## src/rtl/mips_pipe_core_fwd.sv

```systemverilog
// mips_pipe_core_fwd: 5-stage MIPS integer pipeline (IF/ID/EX/MEM/WB)
// with EX forwarding, load-use interlock and branch/jump flush.
module mips_pipe_core_fwd #(
    parameter int unsigned FWD_EN        = 1,
    parameter logic [31:0] PC_RESET      = 32'h0000_0000,
    parameter int unsigned BR_RESOLVE_EX = 1
) (
    input  logic        clk,
    input  logic        reset,
    output logic [31:0] imem_addr,
    input  logic [31:0] imem_rdata,
    output logic [31:0] dmem_addr,
    output logic [31:0] dmem_wdata,
    output logic        dmem_we,
    output logic        dmem_re,
    input  logic [31:0] dmem_rdata,
    output logic        retire_valid,
    output logic [31:0] retire_pc,
    output logic        stall
);

    typedef enum logic [2:0] {
        ALU_ADD, ALU_SUB, ALU_AND, ALU_OR, ALU_SLT
    } alu_e;

    logic [31:0] r_pc;
    logic        r_ifid_valid;
    logic [31:0] r_ifid_pc, r_ifid_instr;

    logic        r_idex_valid, r_idex_rw, r_idex_mr, r_idex_mw;
    logic        r_idex_br, r_idex_isrc;
    alu_e        r_idex_aop;
    logic [4:0]  r_idex_rs, r_idex_rt, r_idex_dst;
    logic [31:0] r_idex_pc, r_idex_rsv, r_idex_rtv, r_idex_imm;

    logic        r_exmem_valid, r_exmem_rw, r_exmem_mr, r_exmem_mw;
    logic        r_exmem_take;
    logic [4:0]  r_exmem_dst;
    logic [31:0] r_exmem_pc, r_exmem_alu, r_exmem_sd, r_exmem_tgt;

    logic        r_memwb_valid, r_memwb_rw;
    logic [4:0]  r_memwb_dst;
    logic [31:0] r_memwb_pc, r_memwb_res;

    logic [31:0] r_rf [32];

    logic [5:0]  w_opc, w_fn;
    logic [4:0]  w_rs, w_rt, w_rd, w_dst;
    logic [31:0] w_imm, w_jt, w_rsv, w_rtv;
    logic        w_rw, w_mr, w_mw, w_br, w_jmp, w_isrc;
    logic        w_urs, w_urt;
    alu_e        w_aop;

    logic        w_wb_we, w_ex_rd, w_mem_rd;
    logic        w_ex_dep, w_mem_dep, w_stall_req, w_stall;
    logic        w_flush, w_ex_take;
    logic        w_exm_a, w_exm_b, w_mwb_a, w_mwb_b;
    logic [31:0] w_fa, w_fb, w_alu_b, w_alu, w_ex_tgt, w_br_tgt;

    function automatic logic f_hit(
        input logic       v,
        input logic [4:0] d,
        input logic [4:0] s,
        input logic       u
    );
        return v && (d != 5'd0) && (d == s) && u;
    endfunction

    assign w_opc = r_ifid_instr[31:26];
    assign w_rs  = r_ifid_instr[25:21];
    assign w_rt  = r_ifid_instr[20:16];
    assign w_rd  = r_ifid_instr[15:11];
    assign w_fn  = r_ifid_instr[5:0];
    assign w_imm = {{16{r_ifid_instr[15]}}, r_ifid_instr[15:0]};
    assign w_jt  = ((r_ifid_pc + 32'd4) & 32'hF000_0000)
                 | {4'b0, r_ifid_instr[25:0], 2'b00};

    // Decode the IF/ID instruction; unsupported encodings become NOPs.
    always_comb begin
        w_rw = 1'b0; w_mr = 1'b0; w_mw = 1'b0;
        w_br = 1'b0; w_jmp = 1'b0; w_isrc = 1'b0;
        w_urs = 1'b0; w_urt = 1'b0;
        w_aop = ALU_ADD; w_dst = 5'd0;
        if (r_ifid_valid) begin
            case (w_opc)
                6'b000000: begin
                    w_dst = w_rd; w_rw = 1'b1;
                    w_urs = 1'b1; w_urt = 1'b1;
                    case (w_fn)
                        6'b100000: w_aop = ALU_ADD;
                        6'b100010: w_aop = ALU_SUB;
                        6'b100100: w_aop = ALU_AND;
                        6'b100101: w_aop = ALU_OR;
                        6'b101010: w_aop = ALU_SLT;
                        default: begin
                            w_rw = 1'b0; w_urs = 1'b0; w_urt = 1'b0;
                        end
                    endcase
                end
                6'b100011: begin
                    w_rw = 1'b1; w_mr = 1'b1; w_isrc = 1'b1;
                    w_dst = w_rt; w_urs = 1'b1;
                end
                6'b101011: begin
                    w_mw = 1'b1; w_isrc = 1'b1;
                    w_urs = 1'b1; w_urt = 1'b1;
                end
                6'b000100: begin
                    w_br = 1'b1; w_urs = 1'b1; w_urt = 1'b1;
                end
                6'b001000: begin
                    w_rw = 1'b1; w_isrc = 1'b1;
                    w_dst = w_rt; w_urs = 1'b1;
                end
                6'b000010: w_jmp = 1'b1;
                default: ;
            endcase
        end
    end

    // WB writes in the first half-cycle, so ID sees it via bypass.
    assign w_wb_we = r_memwb_valid && r_memwb_rw && (r_memwb_dst != 5'd0);
    assign w_rsv = (w_wb_we && r_memwb_dst == w_rs) ? r_memwb_res : r_rf[w_rs];
    assign w_rtv = (w_wb_we && r_memwb_dst == w_rt) ? r_memwb_res : r_rf[w_rt];

    assign w_ex_rd   = r_idex_valid && r_idex_rw;
    assign w_mem_rd  = r_exmem_valid && r_exmem_rw;
    assign w_ex_dep  = f_hit(w_ex_rd, r_idex_dst, w_rs, w_urs)
                    || f_hit(w_ex_rd, r_idex_dst, w_rt, w_urt);
    assign w_mem_dep = f_hit(w_mem_rd, r_exmem_dst, w_rs, w_urs)
                    || f_hit(w_mem_rd, r_exmem_dst, w_rt, w_urt);
    assign w_stall_req = (FWD_EN != 0) ? (w_ex_dep && r_idex_mr)
                                       : (w_ex_dep || w_mem_dep);
    assign w_stall = w_stall_req && !w_flush;

    assign w_exm_a = (FWD_EN != 0) && w_mem_rd && !r_exmem_mr
                  && (r_exmem_dst != 5'd0) && (r_exmem_dst == r_idex_rs);
    assign w_exm_b = (FWD_EN != 0) && w_mem_rd && !r_exmem_mr
                  && (r_exmem_dst != 5'd0) && (r_exmem_dst == r_idex_rt);
    assign w_mwb_a = (FWD_EN != 0) && w_wb_we && (r_memwb_dst == r_idex_rs);
    assign w_mwb_b = (FWD_EN != 0) && w_wb_we && (r_memwb_dst == r_idex_rt);
    assign w_fa = w_exm_a ? r_exmem_alu : (w_mwb_a ? r_memwb_res : r_idex_rsv);
    assign w_fb = w_exm_b ? r_exmem_alu : (w_mwb_b ? r_memwb_res : r_idex_rtv);
    assign w_alu_b = r_idex_isrc ? r_idex_imm : w_fb;

    // EX-stage ALU.
    always_comb begin
        w_alu = w_fa + w_alu_b;
        case (r_idex_aop)
            ALU_SUB: w_alu = w_fa - w_alu_b;
            ALU_AND: w_alu = w_fa & w_alu_b;
            ALU_OR:  w_alu = w_fa | w_alu_b;
            ALU_SLT: w_alu = {31'd0, $signed(w_fa) < $signed(w_alu_b)};
            default: w_alu = w_fa + w_alu_b;
        endcase
    end

    assign w_ex_take = r_idex_valid && r_idex_br && (w_fa == w_fb);
    assign w_ex_tgt  = r_idex_pc + 32'd4 + (r_idex_imm << 2);
    assign w_flush   = (BR_RESOLVE_EX != 0) ? w_ex_take : r_exmem_take;
    assign w_br_tgt  = (BR_RESOLVE_EX != 0) ? w_ex_tgt : r_exmem_tgt;

    // PC and IF/ID: branch redirect beats stall, stall beats jump.
    always_ff @(posedge clk) begin
        if (reset) begin
            r_pc         <= PC_RESET;
            r_ifid_valid <= 1'b0;
            r_ifid_pc    <= '0;
            r_ifid_instr <= '0;
        end else if (w_flush) begin
            r_pc         <= w_br_tgt;
            r_ifid_valid <= 1'b0;
            r_ifid_instr <= '0;
        end else if (!w_stall) begin
            if (w_jmp) begin
                r_pc         <= w_jt;
                r_ifid_valid <= 1'b0;
                r_ifid_instr <= '0;
            end else begin
                r_pc         <= r_pc + 32'd4;
                r_ifid_valid <= 1'b1;
                r_ifid_pc    <= r_pc;
                r_ifid_instr <= imem_rdata;
            end
        end
    end

    // ID/EX: a bubble on reset, flush or stall.
    always_ff @(posedge clk) begin
        if (reset || w_flush || w_stall) begin
            r_idex_valid <= 1'b0; r_idex_rw <= 1'b0;
            r_idex_mr <= 1'b0; r_idex_mw <= 1'b0;
            r_idex_br <= 1'b0; r_idex_isrc <= 1'b0;
            r_idex_aop <= ALU_ADD; r_idex_dst <= 5'd0;
            r_idex_rs <= 5'd0; r_idex_rt <= 5'd0;
            r_idex_pc <= '0; r_idex_imm <= '0;
            r_idex_rsv <= '0; r_idex_rtv <= '0;
        end else begin
            r_idex_valid <= r_ifid_valid; r_idex_rw <= w_rw;
            r_idex_mr <= w_mr; r_idex_mw <= w_mw;
            r_idex_br <= w_br; r_idex_isrc <= w_isrc;
            r_idex_aop <= w_aop; r_idex_dst <= w_dst;
            r_idex_rs <= w_rs; r_idex_rt <= w_rt;
            r_idex_pc <= r_ifid_pc; r_idex_imm <= w_imm;
            r_idex_rsv <= w_rsv; r_idex_rtv <= w_rtv;
        end
    end

    // EX/MEM: flushed only when beq resolves in MEM.
    always_ff @(posedge clk) begin
        if (reset || (w_flush && BR_RESOLVE_EX == 0)) begin
            r_exmem_valid <= 1'b0; r_exmem_rw <= 1'b0;
            r_exmem_mr <= 1'b0; r_exmem_mw <= 1'b0;
            r_exmem_take <= 1'b0; r_exmem_dst <= 5'd0;
            r_exmem_pc <= '0; r_exmem_alu <= '0;
            r_exmem_sd <= '0; r_exmem_tgt <= '0;
        end else begin
            r_exmem_valid <= r_idex_valid; r_exmem_rw <= r_idex_rw;
            r_exmem_mr <= r_idex_mr; r_exmem_mw <= r_idex_mw;
            r_exmem_take <= w_ex_take; r_exmem_dst <= r_idex_dst;
            r_exmem_pc <= r_idex_pc; r_exmem_alu <= w_alu;
            r_exmem_sd <= w_fb; r_exmem_tgt <= w_ex_tgt;
        end
    end

    // MEM/WB: pick load data or ALU result.
    always_ff @(posedge clk) begin
        if (reset) begin
            r_memwb_valid <= 1'b0; r_memwb_rw <= 1'b0;
            r_memwb_dst <= 5'd0; r_memwb_pc <= '0;
            r_memwb_res <= '0;
        end else begin
            r_memwb_valid <= r_exmem_valid; r_memwb_rw <= r_exmem_rw;
            r_memwb_dst <= r_exmem_dst; r_memwb_pc <= r_exmem_pc;
            r_memwb_res <= r_exmem_mr ? dmem_rdata : r_exmem_alu;
        end
    end

    // Register file; $0 is never written so it always reads zero.
    always_ff @(posedge clk) begin
        if (reset) begin
            for (int i = 0; i < 32; i++) r_rf[i] <= '0;
        end else if (w_wb_we) begin
            r_rf[r_memwb_dst] <= r_memwb_res;
        end
    end

    assign imem_addr    = r_pc;
    assign dmem_addr    = r_exmem_alu;
    assign dmem_wdata   = r_exmem_sd;
    assign dmem_we      = r_exmem_valid && r_exmem_mw && !reset;
    assign dmem_re      = r_exmem_valid && r_exmem_mr && !reset;
    assign retire_valid = r_memwb_valid && !reset;
    assign retire_pc    = r_memwb_pc;
    assign stall        = w_stall && !reset;

endmodule

```

## config.mk

```make
export PLATFORM = asap7
export DESIGN_NAME = mips_pipe_core_fwd
export DESIGN_NICKNAME = d
export VERILOG_FILES = /design/src/rtl/mips_pipe_core_fwd.sv
export SDC_FILE = /design/constraint.sdc
export NUM_CORES = 2
export LEC_CHECK = 0
export CORE_MARGIN = 2.5
export CORE_UTILIZATION = 50
export CORNER = TC
export CTS_BUF_LIST = BUFx2_ASAP7_75t_R BUFx4_ASAP7_75t_R BUFx8_ASAP7_75t_R
export CTS_CLUSTER_SIZE = 10
export DETAILED_ROUTE_END_ITERATION = 8
export DONT_BUFFER_PORTS = 1
export MAX_ROUTING_LAYER = M5
export PLACE_DENSITY_LB_ADDON = 0.08
export SLEW_MARGIN = 5
export SYNTH_ARGS = -nofsm -noshare
export SYNTH_HDL_FRONTEND = slang
export SYNTH_SLANG_ARGS = --single-unit
export TNS_END_PERCENT = 20
```

## constraint.sdc

```tcl
# times in ps, capacitances in fF
create_clock -name clk -period 705 [get_ports clk]
set_input_delay 35.25 -clock clk [delete_from_list [all_inputs] [get_ports clk]]
set_output_delay 35.25 -clock clk [all_outputs]
set_load 3 [all_outputs]
```

==> impl_results.rst <==
.. list-table::
   :header-rows: 1

   * - Metric
     - Value
   * - Status
     - finished, violations left
   * - Failing checks
     - max-slew violations
   * - Worst setup EP type
     - register
   * - Setup Slack @ Placement
     - -5.926 ps
   * - Per-cell via count in the routed design
     - slightly below 10
   * - Required time of the critical path
     - between 800 and 900 ps
   * - Max Clk Rate
     - 1.450 GHz
   * - HPWL after DPL
     - between 20,000 and 30,000 um
   * - Root Driver
     - BUFx8_ASAP7_75t_R
   * - TritonCTS clock tree
     - done
   * - Total of fill cells in the finished design
     - ~13,000
   * - Vias
     - approximately 100k
   * - Post-synth top flop
     - DFFHQNx1_ASAP7_75t_R
   * - Number of max-slew violations in the final report
     - 136
   * - Post-Syn Instances
     - ~10,000
   * - Clock transition at path regs
     - roughly 15 ps
   * - Pwr/cell area
     - between 4000 and 5000 mW/mm^2
   * - Post-Synthesis Net Count
     - around 10,000
   * - Count of yosys warnings during synthesis
     - 1
   * - Total core area
     - ~0.0025 mm^2
   * - Time the worst path needs with I/O delays and setup
     - 689.7 ps
   * - Final instance area
     - ~0.0013 mm^2
   * - Initial Utilization
     - about 50%
   * - Cell type with the highest occurrence count on the critical path
     - OR4x1_ASAP7_75t_R
   * - Pin count of the biggest net entering global routing
     - 161
   * - Die W
     - around 55 um
   * - Fraction of the cycle the final worst path needs
     - a little over nine tenths
   * - Count of TritonRoute iterations in the first routing pass
     - 4
   * - Maximum net fanout on the critical path
     - 6
   * - Mean instance size in the synthesized netlist
     - ~0.12 um^2
   * - Static power due to leakage
     - 1239 nW
   * - Number of routed nets with antenna violations
     - 0
   * - Critical path class
     - reg -> reg
   * - Starting DRC count in detailed routing
     - 2,905
   * - Slew at the pin closest to its max-slew limit
     - 403.3 ps
   * - Max-slew headroom at the worst pin
     - -26.04%
   * - Antenna cell count
     - 0
   * - Cells along the critical path
     - OR4x1 > OR3x1 > OR4x1 > OR4x1 > OR4x1 > OR5x1 > OR3x1 > OR4x1 > OR3x1 > OR3x1 > OR2x2 > XNOR2x1 > AO21x1 > AO32x1
   * - Total DRC errors in the routed layout
     - 0
   * - Average wire per cell in the routed design
     - between 4 and 5 um
   * - Flops & latches, synth
     - between 1,000 and 1,500
   * - Maximum clock path buffer count
     - 3
   * - TritonCTS buffer count
     - about 180
   * - H-tree lvl count
     - 4
   * - Share of synthesized registers carrying an async set or reset
     - 0%
   * - Port-buffer cells
     - 0
   * - Number of nets in the layout
     - between 10,000 and 15,000
   * - Area post-placement
     - between 0.001 and 0.0015 mm^2
   * - Overflow left after global routing
     - 0
   * - Overall fraction of global-route tracks in use
     - 20.96%
   * - Num rows
     - 185
   * - Wire length of the first global-routing pass
     - 59,780 um
   * - Die Height
     - 55.32 um
   * - RSZ-0062 raised after global routing
     - no
   * - Post-synthesis instance area
     - 0.001266 mm^2
   * - Slack of the critical path
     - between 15 and 20 ps
   * - Number of clock sinks
     - about 1,400
   * - Unique cell type count in the Yosys netlist
     - roughly 40
   * - Max-capacitance violation count
     - 0
   * - Via count of the first global-routing pass
     - approximately 86,000
   * - Max stage delay cell, worst path
     - OR5x1_ASAP7_75t_R
   * - Launching element type of the critical path
     - register
   * - Number of endpoints with negative hold slack in the final report
     - 0
   * - Worst VDD drop
     - around 2700 uV
   * - Top Ports
     - about 200
   * - Path class of the lowest-slack min-delay path
     - in -> reg
   * - Proportion of layout cells with a drive suffix above 1
     - between 30 and 40%
   * - Total detailed-routing wirelength
     - approximately 44,000 um
   * - Final setup violating endpoints
     - 0
   * - Overall power
     - approximately 5.6 mW
   * - Critical path data arrival time
     - between 700 and 800 ps
   * - RePlAce Congestion
     - between 0.6 and 0.7
   * - Final non-filler cell total
     - about 11,000
   * - Layout area overhead
     - 3.158%
   * - Overall die area
     - between 0.003 and 0.004 mm^2
   * - Largest stage delay on the critical path
     - between 60 and 70 ps
   * - Post-placement cell count
     - just over 10,000
   * - Post-synthesis sequential area ratio
     - approximately a third
   * - Skew-Pair Late Insertion Delay
     - 120 ps
   * - Skew final
     - between 10 and 15 ps
   * - Worst hold-check slack
     - around 21 ps
stage by stage:
step / utilization [%] / TNS (ps)
5_1_grt: 52.02 / 0
3_5_place_dp: 49.09 / -101.8
2_1_floorplan: - / 0
4_1_cts: 51.96 / 0
3_3_place_gp: 49.09 / 0
6_report: 52.02 / 0
where the power goes:
part           switching, mW  leakage (nW)  internal (mW)
clock network          0.919          58.2           1.12
registers             0.0516           311           2.41
logic                  0.595           871          0.458
cells by family after synthesis:
group	Yosys count	synth area share, %
flops	1401	32.26
simple gates	3641	25.58
compound gates	3214	29.67
fa+ha+maj	85	0.8982
xor+xnor	213	2.699
buf+inv	1822	8.880
final timing paths:
check,start,endpoint,slack (ps),cells past startpoint
min,imem_rdata[7],r_ifid_instr[7]$_SDFFE_PP0N_,21,7
max,imem_addr[4]$_SDFFE_PP0P_,imem_addr[31]$_SDFFE_PP0P_,15,14
min reg2reg,r_exmem_pc[1]$_SDFF_PP0_,retire_pc[1]$_SDFF_PP0_,43,1
max reg2reg,imem_addr[4]$_SDFFE_PP0P_,imem_addr[31]$_SDFFE_PP0P_,15,14
state kept, by name, summed over array words and instances (netlist names), 3 cells and up:
signal / count
r_idex_imm: 16
r_idex_rtv: 32
r_ifid_instr: 32
r_idex_dst: 5
dmem_wdata: 32
r_memwb_dst: 5
r_memwb_res: 32
r_idex_pc: 32
r_idex_rt: 5
r_exmem_pc: 32
r_idex_rs: 5
r_idex_rsv: 32
r_ifid_pc: 32
r_rf: 992
dmem_addr: 32
retire_pc: 32
r_idex_aop: 3
r_exmem_dst: 5
imem_addr: 32
routing by layer:
layer  GRT usage [%]  routed length (um)
M7                 -                   0
M6                 -                   0
M5             2.628                1113
M4             3.992                5480
M3             33.66               21350
M2             37.61               15650
synth_stat cells, drive strengths merged (78+ instances only):
library cell  count  share of area, %
OAI21          1073               9.9
OA31             78               1.3
OA21            259               2.1
AND2            301               2.1
MAJ              82              0.85
OAI22            83              0.96
AO21            453               3.1
INV             709               2.4
NAND2           954               6.6
DFFHQN         1401                32
XNOR2           149               1.9
OR3            1540                11
AND3            213               1.5
BUF            1113               6.4
NOR2            368               2.5
OA211          1046               9.6
timing repair:
item | 4_1_cts | 5_1_grt
cloned | 1 | 1
setup buffers | 34 | 3
hold buffers | 309 | 0
endpoints found under the hold margin | 162 | 0
pin swaps | 5 | 3
setup endpoints to repair | 49 | 53
layout make-up:
class | count | area [um^2] | share of cell area [%]
Multi-Input combinational cell | 7153 | 745.8 | 57.10
Clock buffer | 284 | 42.14 | 3.226
Tap cell | 557 | 16.24 | 1.243
Inverter | 709 | 31.30 | 2.397
Sequential cell | 1401 | 409.3 | 31.34
Timing Repair Buffer | 639 | 57.91 | 4.434
Clock inverter | 25 | 3.412 | 0.2612
layout by cell type, fill, tap and decap left out, types with 148 or more instances in the layout:
cell type / n
OR3x1_ASAP7_75t_R: 1539
DFFHQNx1_ASAP7_75t_R: 1352
OAI21x1_ASAP7_75t_R: 1073
OA211x2_ASAP7_75t_R: 1046
NAND2x1_ASAP7_75t_R: 953
INVx1_ASAP7_75t_R: 698
AO21x1_ASAP7_75t_R: 453
BUFx2_ASAP7_75t_R: 383
NOR2x1_ASAP7_75t_R: 368
AND2x2_ASAP7_75t_R: 301
OA21x2_ASAP7_75t_R: 259
BUFx3_ASAP7_75t_R: 245
AND3x1_ASAP7_75t_R: 212
BUFx8_ASAP7_75t_R: 211
XNOR2x2_ASAP7_75t_R: 148
worst max-delay path: cells and delay by family, from the launching register on:
family | cells | cell delay [ps]
simple gates | 11 | 544
compound gates | 2 | 52
flops | 1 | 63
xor+xnor | 1 | 19
Power figures use the tool's default switching activity.
